## src/rtl/btn_updown_counter.sv

```systemverilog
// -----------------------------------------------------------------------------
// btn_updown_counter
//
// Up/down counter driven by three raw, bouncing, active-low push buttons.
// Each button is synchronized (2 flops), debounced with a per-channel
// stability counter, and edge-detected so that one physical press produces
// exactly one event. Events update a WIDTH-bit counter that either wraps or
// saturates at its limits; hitting a limit raises a one-cycle limit pulse.
//
// Ports
//   clk_i    in   1      single clock, rising edge
//   rst_i    in   1      asynchronous, active-high reset
//   btn_n_i  in   3      raw active-low buttons: [0]=up, [1]=down, [2]=clear
//   led_n_o  out  WIDTH  active-low copy of the count (always ~count_o)
//   count_o  out  WIDTH  current count
//   limit_o  out  1      pulse when an up/down event wraps or is blocked
// -----------------------------------------------------------------------------
module btn_updown_counter #(
  parameter int WIDTH           = 4,
  parameter int DEBOUNCE_CYCLES = 16,
  parameter bit WRAP            = 1'b1
) (
  input  logic             clk_i,
  input  logic             rst_i,
  input  logic [2:0]       btn_n_i,
  output logic [WIDTH-1:0] led_n_o,
  output logic [WIDTH-1:0] count_o,
  output logic             limit_o
);

  // Stability counter only has to reach DEBOUNCE_CYCLES-1.
  localparam int CW = (DEBOUNCE_CYCLES > 1) ? $clog2(DEBOUNCE_CYCLES) : 1;
  localparam logic [CW-1:0]    STAB_LAST  = CW'(DEBOUNCE_CYCLES - 1);
  localparam logic [CW-1:0]    STAB_ZERO  = {CW{1'b0}};
  localparam logic [CW-1:0]    STAB_ONE   = CW'(1);
  localparam logic [WIDTH-1:0] COUNT_MAX  = {WIDTH{1'b1}};
  localparam logic [WIDTH-1:0] COUNT_ZERO = {WIDTH{1'b0}};
  localparam logic [WIDTH-1:0] COUNT_ONE  = WIDTH'(1);

  logic [2:0]         sync_meta;
  logic [2:0]         sync_lvl;
  logic [2:0]         deb;
  logic [2:0]         deb_prev;
  logic [2:0]         deb_next;
  logic [2:0][CW-1:0] stab;
  logic [2:0][CW-1:0] stab_next;
  logic [2:0]         press;
  logic [WIDTH-1:0]   count_next;
  logic               limit_next;

  // A press is the rising edge of the debounced level only.
  assign press = deb & ~deb_prev;

  // Debounce: count consecutive cycles the synchronized level disagrees with
  // the accepted state. Because the level is one bit, any change of the
  // synchronized level while counting makes it agree again, which clears
  // the counter through the first branch.
  always_comb begin
    deb_next  = deb;
    stab_next = stab;
    for (int ch = 0; ch < 3; ch++) begin
      if (sync_lvl[ch] == deb[ch]) begin
        stab_next[ch] = STAB_ZERO;
      end else if (stab[ch] == STAB_LAST) begin
        deb_next[ch]  = sync_lvl[ch];
        stab_next[ch] = STAB_ZERO;
      end else begin
        stab_next[ch] = stab[ch] + STAB_ONE;
      end
    end
  end

  // Counter update with priority clear > (up and down) > up > down.
  always_comb begin
    count_next = count_o;
    limit_next = 1'b0;
    if (press[2]) begin
      count_next = COUNT_ZERO;
    end else if (press[0] && press[1]) begin
      count_next = count_o;
    end else if (press[0]) begin
      if (count_o == COUNT_MAX) begin
        limit_next = 1'b1;
        if (WRAP) begin
          count_next = COUNT_ZERO;
        end else begin
          count_next = COUNT_MAX;
        end
      end else begin
        count_next = count_o + COUNT_ONE;
      end
    end else if (press[1]) begin
      if (count_o == COUNT_ZERO) begin
        limit_next = 1'b1;
        if (WRAP) begin
          count_next = COUNT_MAX;
        end else begin
          count_next = COUNT_ZERO;
        end
      end else begin
        count_next = count_o - COUNT_ONE;
      end
    end else begin
      count_next = count_o;
    end
  end

  // Input synchronizers and debounce state; buttons are inverted on entry.
  always_ff @(posedge clk_i or posedge rst_i) begin
    if (rst_i) begin
      sync_meta <= 3'b000;
      sync_lvl  <= 3'b000;
      deb       <= 3'b000;
      deb_prev  <= 3'b000;
      stab      <= {3{STAB_ZERO}};
    end else begin
      sync_meta <= ~btn_n_i;
      sync_lvl  <= sync_meta;
      deb       <= deb_next;
      deb_prev  <= deb;
      stab      <= stab_next;
    end
  end

  // Registered outputs; the LED image is registered alongside the count so
  // the two can never disagree.
  always_ff @(posedge clk_i or posedge rst_i) begin
    if (rst_i) begin
      count_o <= COUNT_ZERO;
      led_n_o <= COUNT_MAX;
      limit_o <= 1'b0;
    end else begin
      count_o <= count_next;
      led_n_o <= ~count_next;
      limit_o <= limit_next;
    end
  end

endmodule

```

## config.mk

```make
export PLATFORM = ihp-sg13g2
export DESIGN_NAME = btn_updown_counter
export DESIGN_NICKNAME = d
export VERILOG_FILES = /design/src/rtl/btn_updown_counter.sv
export SDC_FILE = /design/constraint.sdc
export NUM_CORES = 1
export LEC_CHECK = 0
export BUFFER_PORTS_ARGS = -buffer_cell sg13g2_buf_4
export CORE_MARGIN = 17
export CORE_UTILIZATION = 30
export CTS_CLUSTER_DIAMETER = 150
export DETAILED_ROUTE_END_ITERATION = 8
export GPL_TIMING_DRIVEN = 0
export PLACE_DENSITY = 0.54
export SLEW_MARGIN = 20
export SYNTH_ARGS = -nofsm -noshare
export SYNTH_HDL_FRONTEND = slang
export SYNTH_SLANG_ARGS = --single-unit
```

## constraint.sdc

```tcl
create_clock -name clk_i -period 1.22 [get_ports clk_i]
set_clock_uncertainty 0.2 [all_clocks]
set_input_delay 0.183 -clock clk_i [delete_from_list [all_inputs] [get_ports clk_i]]
set_output_delay 0.183 -clock clk_i [all_outputs]
set_load 0.05 [all_outputs]
```

---- After elaboration in Yosys (flattened, before gate mapping) ----
Index checks and enable logic that the tools add are counted.
cells by class
  $add $sub $neg .......................... 5
  multipliers ............................. 0
  divide/modulo/power cells ............... 0
  order comparisons ....................... 0
  equality and inequality tests ........... 7
  shift operators ......................... 0
  muxes and demuxes ....................... 18
  bitwise operators ....................... 7
  reductions and logical operators ........ 5
operators by type and width
  operator             number
  $mux 4               12
  $add 4x1->4 const B  4
  $eq 4x4->1 const B   4
  $mux 1               6
  $not 3->3            2
  $reduce_and 2->1     3
  $logic_not 4->1      1
  $not 4->4            1
  $sub 4x1->4 const B  1
  $and 3x3->3          1
  $eq 1x1->1           3
  $not 1->1            3
  $logic_and 1x1->1    1
storage, ports and cells
  bits in registers ....................... 33
  latch bits .............................. 0
  memory bits (writable) .................. 0
  memory bits (read-only) ................. 0
  input port bits ......................... 5
  output and inout bits ................... 9
  logic and storage cells ................. 54
  memories kept ........................... 0

---- Longest topological paths before layout ----
Gate-level depths: netlist (run 1).
  word-level depth ........................ 7
  mapped depth ............................ 4
  mapped depth without buffers ............ 4

---- Least setup slack after synthesis (run 1) ----
No wires, ideal clock.
  path type ............................... register -> register
  start point ............................. register count_o[0]
  end point ............................... register count_o[3]
  setup time .............................. 118 ps
  arrival ................................. 899 ps
  required time ........................... 902 ps
  slack ................................... 3 ps
  cell stages (with the launch flop) ...... 5
  path through ............................ dfrbpq_1 -> and2_1 -> nand3_1 -> mux2_2 -> mux2_1
on the way
  cells in the longest elaborated chain, start to end .. 6
  elaborated cells between the ends (all ways) .. 10
  those cells by class .................... 2 x add/sub; 1 x eq/ne; 6 x mux; 1 x reduce/logical
RTL lines
  element                                                RTL line  text
  start: declaration                                     27        output logic [WIDTH-1:0] count_o,
  start signal: assignment                               133       count_o <= count_next;
  $sub 4x1->4 / $logic_not 4->1 (equally long branches)  101, 93
  $mux 4                                                 93        if (count_o == COUNT_ZERO) begin
  $mux 4                                                 92        end else if (press[1]) begin
  $mux 4 *                                               81        end else if (press[0]) begin
  $mux 4 *                                               79        end else if (press[0] && press[1]) begin
  $mux 4 *                                               77        if (press[2]) begin
  via count_next[3]                                      48        logic [WIDTH-1:0] count_next;
The timed path passes the listed nets; every way through them passes the cells marked *.
A chain may end at the register's enable or synchronous reset.

---- Worst setup path in the final report (run 1) ----
  start point ............................. register deb[0]
  end point ............................... register limit_o
on the way
  cells in the longest elaborated chain, start to end .. 4
  elaborated cells between the ends (all ways) .. 5
  those cells by class .................... 3 x mux; 1 x bitwise; 1 x reduce/logical
RTL lines
  element                                             RTL line  text
  start: declaration                                  42        logic [2:0] deb;
  start signal: assignment                            119       deb <= deb_next;
  $and 3x3->3 *                                       52        assign press = deb & ~deb_prev;
  $mux 1 / $logic_and 1x1->1 (equally long branches)  81, 79
  $mux 1 *                                            79
  $mux 1 *                                            77
  via limit_next                                      49        logic limit_next;
  end signal: assignment                              135       limit_o <= limit_next;
  end: declaration                                    28        output logic limit_o
Marked as above.

==> impl_metrics.ini, run 1 <==
[power_and_ir_drop]
p_sw_share_pct = 14.9
cellLeakagePower_uw = 0.310
cell_internal_pwr_uw = 1830
peakVddDrop_mv = 2.74
total_switching_power_uw = 320
seq_power_share_pct = 70.8
pwr_cell_area_nw_per_um2 = 740
clkPwrFrac_pct = 25.1
p_comb_share_pct = 4.1

[critical_path]
critical_path_peak_fanout = 6
critical-path-slowest-cell = sg13g2_or4_1
critPathMaxStageDelay_ns = 0.23
timing.critical_path.max_delay_family = simple AND/OR/NAND/NOR gates
path_buf_inv = 0
path_class = flip-flop to flip-flop
cp-end-kind = flip-flop
cp_cell_sequence = nor2b_2 > or4_1 > or3_1 > a221oi_1
worst_ep_arrival_time_ns = 1.03
required_time_worst_endpoint_ns = 1.10
startpoint_type = flip-flop

[worst_hold_path]
hold_path.class = flip-flop to flip-flop

[floorplanning]
initial_cell_density_of_the_core_pct = 31.0
floorplan.die.width_um = 123
boundaryPins = 14
floorplan.die.height_um = 123
area_inside_the_core_boundary_um2 = 7680
die_area_um2 = 15100
row_count = 23
nWellTaps = 0

[detailed_routing]
wl_per_cell_um = 19.4
drt.antenna.violating_nets = 0
dr_wl_metal3_um = 1220
via_count = 775
detail_route.iter0.violations = 31
route.detailed.drc = 0
wl_um = 2920
metal4RoutedLength_um = 7
first_pass_iters = 4
drt-metal2-wl_um = 1690
vias_per_cell = 5.17

[global_route]
grt_remaining_overflow = 0
gr-usage-metal2_pct = 8.41
antenna_found_initial = 0
global_route.peak_usage_layer = Metal2
grt_max_degree = 9
wire_length_of_the_first_global_routing_pass_um = 5140
global_route.usage.metal4_pct = 0
first_global_vias = 836
grt.metal3_usage_pct = 4.63
grt_util_overall_pct = 3.14

[cts]
cts-htree-levels = 3
cts.root.buffer_cell = sg13g2_buf_4
cts_num_sinks = 33
numCtsBuffers = 9
clock_pin_slew_on_the_worst_setup_and_hold_paths_ns = 0.04
ctsLongestPathBuffers = 2
clk_latency_ns = 0.22
cts_tree = built

[synth]
yosys_warnings = 1
yosys.area.top_type = sg13g2_dfrbpq_1
synthesized_nets = 109
netlist.area_leader.share_pct = 68.0
syn_area_per_cell_um2 = 22.9
synth_flop_cell = sg13g2_dfrbpq_1
post_synth_instance_area_um2 = 2380
synth.area.top_cells = sg13g2_dfrbpq_1 68%, sg13g2_xnor2_1 4.9%, sg13g2_nor2_1 4.3%, sg13g2_mux2_1 3.8%, sg13g2_xor2_1 3.7%
ys_seq_area_share_pct = 68.0
synthMostInstantiatedCell = sg13g2_dfrbpq_1
most_instantiated_cells_after_synthesis = 33 x sg13g2_dfrbpq_1, 14 x sg13g2_nor2_1, 8 x sg13g2_inv_1, 8 x sg13g2_xnor2_1, 7 x sg13g2_nand3_1
synth_cell_type_count = 20
syn_inst = 104
synth-seq-cells = 33

[timing]
relSlewSlack_pct = 89.7
report.final.hold_viol_count = 0
fmax_mhz = 864
timing.hold.ws_ns = 0.0320
drv_slew = 0
pins_over_their_fanout_limit = 0
setup_viol = 0
period_utilization_post_route_pct = 94.8
period_needed_ns = 1.16
worst-slew-pin-transition_ns = 0.259

[placement]
port_buffers = 13
place.detailed.hpwl_um = 2070
place.gp.congestion = 0.476

[run]
max_cap_violations = 0

[layout]
num_antenna_cells = 0
layout-drive-gt1-share_pct = 18.0
area_growth_pct = 22.6
final_core_utilization_pct = 37.9
final_net_count = 150

[status]
status = completed
layout make-up:
class                      instances  area (µm²)
inverter                           8        43.5
sequential                        33        1620
timing repair buffer              30         367
fill                             488        4760
multi-input combinational         63         717
clock buffer                       9         131
clock inverter                     7        38.1
per-layer routing:
metal / vias up / part of all wire (%)
Metal1: 459 / -
Metal2: 314 / 58
Metal3: 2 / 42
Metal4: 0 / 0.24
Metal5: - / 0
state kept, by name, summed over array words and instances, names as in the netlist:
name,count
deb,3
deb_prev,3
sync_lvl,3
led_n_o,4
sync_meta,3
count_o,4
stab,12
limit_o,1
logic make-up (layout without fill, tap and decap cells):
kind of cell / count (synthesis) / after routing / synth area share (%)
AOI/OAI and AO/OA: 6 / 6 / 2.82
xor gates and xnor gates: 14 / 14 / 8.55
buffers and inverters: 8 / 54 / 1.83
DFF: 33 / 33 / 68.0
muxes: 6 / 6 / 4.66
and+or+nand+nor: 37 / 37 / 14.1
cells in the final DEF (no fill, tap or decap), drive strengths merged:
cell type	n
and2	1
a21o	2
xor2	6
nand3	7
buf	33
nor2	14
mux2	6
nor2b	4
nand2	3
a221oi	1
or3	2
dlygate4sd3	6
a21oi	3
dfrbpq	33
nand2b	1
nand4	4
inv	15
xnor2	8
or4	1
power by group through the flow:
stage | Combinational [µW] | Sequential, µW | Clock, µW
floorplan | 44.2 | 1540 | 0
global placement | 72.7 | 1540 | 0
detailed placement | 79.3 | 1540 | 0
CTS | 91.4 | 1530 | 560
global route | 99.4 | 1530 | 606
finish | 89.3 | 1530 | 540
worst register-to-register path, stage delays in order, from the launching register on:
cell and delay (ns):
sg13g2_dfrbpq_2 0.20, sg13g2_nor2b_2 0.11, sg13g2_or4_1 0.23, sg13g2_or3_1 0.15, sg13g2_a221oi_1 0.13
stage by stage:
step | setup TNS [ns] | std cells | setup WS, ns | power [µW] | cell area (µm²)
3_3_place_gp | -6.07 | 117 | -0.189 | 1610 | 2570
4_1_cts | 0 | 145 | 0.00412 | 2180 | 2880
2_1_floorplan | 0 | 104 | 0.00259 | 1590 | 2380
5_1_grt | -0.000860 | 150 | -0.000860 | 2230 | 2910
6_report | 0 | 150 | 0.0630 | 2160 | 2910
3_5_place_dp | 0 | 123 | 0.0120 | 1620 | 2610
final timing paths:
| kind | start | endpoint | slack [ns] | depth (start not counted) |
|---|---|---|---|---|
| setup / recovery | deb[0] | limit_o | 0.06 | 4 |
| hold / removal | deb[0] | deb_prev[0] | 0.03 | 0 |
| setup reg to reg | deb[0] | limit_o | 0.06 | 4 |
| hold reg to reg | deb[0] | deb_prev[0] | 0.03 | 0 |
| max in group asynchronous | rst_i | deb[1] | 0.31 | 5 |
| min in group asynchronous | rst_i | limit_o | 0.22 | 4 |
timing repair:
item | in CTS | in global routing
endpoints found under the hold margin | 6 | 0
gates resized for setup | 0 | 1
hold buffers | 6 | 0
setup buffers | 0 | 5
setup endpoints to repair | 0 | 3
No activity file was read; power rests on OpenSTA's default activity.
==> run 2: changes to the inputs <==
--- a/config.mk
+++ b/config.mk
@@ -5,6 +5,7 @@
 export SDC_FILE = /design/constraint.sdc
 export NUM_CORES = 1
 export LEC_CHECK = 0
+export ABC_AREA = 1
 export BUFFER_PORTS_ARGS = -buffer_cell sg13g2_buf_4
 export CORE_MARGIN = 17
 export CORE_UTILIZATION = 30
==> impl_metrics.ini, run 2 <==
[global_route]
grt_remaining_overflow = 0
grt_util_overall_pct = 3.41
grt_max_degree = 9
first_global_vias = 949
antenna_found_initial = 0
wire_length_of_the_first_global_routing_pass_um = 5540

[placement]
port_buffers = 13
dpl-instance-area_um2 = 2640
place.gp.congestion = 0.472
place.detailed.hpwl_um = 2310
placement.setup.worst_slack_ns = -0.120

[power_and_ir_drop]
pwr_cell_area_nw_per_um2 = 750
total_switching_power_uw = 337
cell_internal_pwr_uw = 1830
cellLeakagePower_uw = 0.316
peakVddDrop_mv = 3.62
seq_power_share_pct = 70.0
p_sw_share_pct = 15.5
clkPwrFrac_pct = 25.7
p_comb_share_pct = 4.4

[detailed_routing]
wl_um = 3220
vias_per_cell = 5.24
route.detailed.drc = 0
first_pass_iters = 4
drt.antenna.violating_nets = 0
wl_per_cell_um = 19.1
detail_route.iter0.violations = 50
via_count = 880

[timing]
fmax_mhz = 897
timing.hold.ws_ns = -0.000546
relSlewSlack_pct = 90.0
period_utilization_post_route_pct = 91.4
drv_slew = 0
worst-slew-pin-transition_ns = 0.252
worst_slack_ns = 0.105
setup_viol = 0
setup_total_negative_slack_ns = 0
pins_over_their_fanout_limit = 0
period_needed_ns = 1.12
report.final.hold_viol_count = 1
grt_setup_unrepaired = false

[layout]
final_net_count = 168
area_of_combinational_cells_with_multiple_inputs_um2 = 668
finished_layout_cell_area_um2 = 2890
layout-drive-gt1-share_pct = 16.7
fillCellCount = 498
max_flop_register = stab
area_growth_pct = 19.7
layout.cells.most_common = sg13g2_dfrbpq_1
biggestRegsByFlops = stab (12), count_o (4), led_n_o (4)
final_cell_mix = 33 x sg13g2_dfrbpq_1, 29 x sg13g2_inv_1, 22 x sg13g2_buf_4
largest_reg_flops = 12
ff_latch_area_um2 = 1620
num_antenna_cells = 0
final_core_utilization_pct = 37.2

[synth]
synth_cell_type_count = 18
netlist.area_leader.share_pct = 66.9
yosys.area.top_type = sg13g2_dfrbpq_1
yosys_warnings = 1
syn_area_per_cell_um2 = 18.7
most_instantiated_cells_after_synthesis = 33 x sg13g2_dfrbpq_1, 22 x sg13g2_inv_1, 14 x sg13g2_nand2_1, 14 x sg13g2_nor2_1, 8 x sg13g2_nor3_1
synth.area.top_cells = sg13g2_dfrbpq_1 67%, sg13g2_inv_1 5.0%, sg13g2_nand2_1 4.2%, sg13g2_nor2_1 4.2%, sg13g2_nor3_1 3.0%
synth-seq-cells = 33
post_synth_instance_area_um2 = 2410
syn_inst = 129
synthesized_nets = 134
synthMostInstantiatedCell = sg13g2_dfrbpq_1
synth_flop_cell = sg13g2_dfrbpq_1
ys_seq_area_share_pct = 66.9
synth-simple-area-share_pct = 21.0
synth-xor-area-share_pct = 1.80
main_combinational_cell_family_by_area_after_synthesis = simple AND/OR/NAND/NOR gates
synth_compound_area_share_pct = 3.38
synth_mux_area_share_pct = 1.50

[critical_path]
worst_ep_arrival_time_ns = 1.02
cp-end-kind = flip-flop
required_time_worst_endpoint_ns = 1.13
critical_path_peak_fanout = 4
path_class = flip-flop to flip-flop
startpoint_type = flip-flop

[floorplanning]
nWellTaps = 0
row_count = 23
floorplan.die.height_um = 124
initial_cell_density_of_the_core_pct = 31.1
boundaryPins = 14
die_area_um2 = 15300
area_inside_the_core_boundary_um2 = 7760
floorplan.die.width_um = 124

[cts]
post_cts_resized = 0
cts_tree = built
clk_latency_ns = 0.23
clock_pin_slew_on_the_worst_setup_and_hold_paths_ns = 0.04
cts-htree-levels = 3
cts_num_sinks = 33
postCtsSetupBuffers = 0
cts.root.buffer_cell = sg13g2_buf_4
ctsLongestPathBuffers = 2
numCtsBuffers = 9

[run]
max_cap_violations = 0

[status]
violations_in_the_final_reports = negative hold slack
status = complete, but fails checks

[worst_hold_path]
hold_path.class = flip-flop to flip-flop
## run 2: cell types whose count changed after synthesis, sizes merged, moves of 2 or more
cell	delta
nand2b	+4
nand4	-4
nor3	+9
or3	-2
inv	+15
a21oi	+4
o21ai	+2
nor2b	+2
xnor2	-6
nand2	+14
xor2	-5
a21o	-2
mux2	-4
## run 2: cell families (layout without fill, tap and decap cells)
kind of cell,count (synthesis),after routing
AND/OR/NAND/NOR,59,59
flip-flops,33,33
buffers and inverters,23,62
AO/OA/AOI/OAI,9,9
XOR/XNOR,3,3
multiplexers,2,2
## run 2: power by group through the flow
stage / clock (µW) / sequential (µW) / combinational, µW
2_1_floorplan: 0 / 1540 / 44.5
3_3_place_gp: 0 / 1530 / 79.7
3_5_place_dp: 0 / 1530 / 86.6
4_1_cts: 574 / 1520 / 97.1
5_1_grt: 631 / 1520 / 105
6_report: 556 / 1520 / 95.1
## run 2: layer usage
metal / global-route usage [%] / wire (µm) / vias to the layer above
Metal1: - / - / 502
Metal2: 9.11 / 1840 / 366
Metal3: 5.07 / 1350 / 12
Metal4: 0 / 24 / 0
Metal5: 0 / 0 / -
## run 2: final cells by class
type / instances / share of cell area, %
Multi-Input combinational cell: 73 / 23.1
Timing Repair Buffer: 23 / 10.6
Clock buffer: 9 / 4.52
Sequential cell: 33 / 55.9
Inverter: 23 / 4.52
Clock inverter: 7 / 1.32
## run 2: path summary, 6_finish.rpt
kind                            slack [ns]           to  cells after the start          from
worst max-delay path                  0.10   led_n_o[3]                      7        deb[1]
worst min-delay path               -0.0005  sync_lvl[0]                      0  sync_meta[0]
worst max register to register        0.10   led_n_o[3]                      7        deb[1]
worst min register to register     -0.0005  sync_lvl[0]                      0  sync_meta[0]
max in group asynchronous             0.13  sync_lvl[1]                      5         rst_i
min in group asynchronous             0.10      limit_o                      3         rst_i
## run 2: critical path, cell delays in order (launching register included)
cell,delay (ns)
sg13g2_dfrbpq_1,0.25
sg13g2_inv_4,0.04
sg13g2_nor3_2,0.13
sg13g2_nand3_1,0.15
sg13g2_nand2_2,0.06
sg13g2_nand2_2,0.05
sg13g2_nand2_2,0.03
sg13g2_nor2b_1,0.09
## run 2: through the flow
stage / instances / power [µW]
after floorplan: 129 / 1580
after global placement: 142 / 1610
after detailed placement: 147 / 1620
after CTS: 168 / 2190
after global routing: 168 / 2250
final: 168 / 2170
## run 2: what timing repair did
item | CTS | global route
endpoints found under the hold margin | 5 | 0
setup endpoints to repair | 0 | 0
hold buffers | 5 | 0
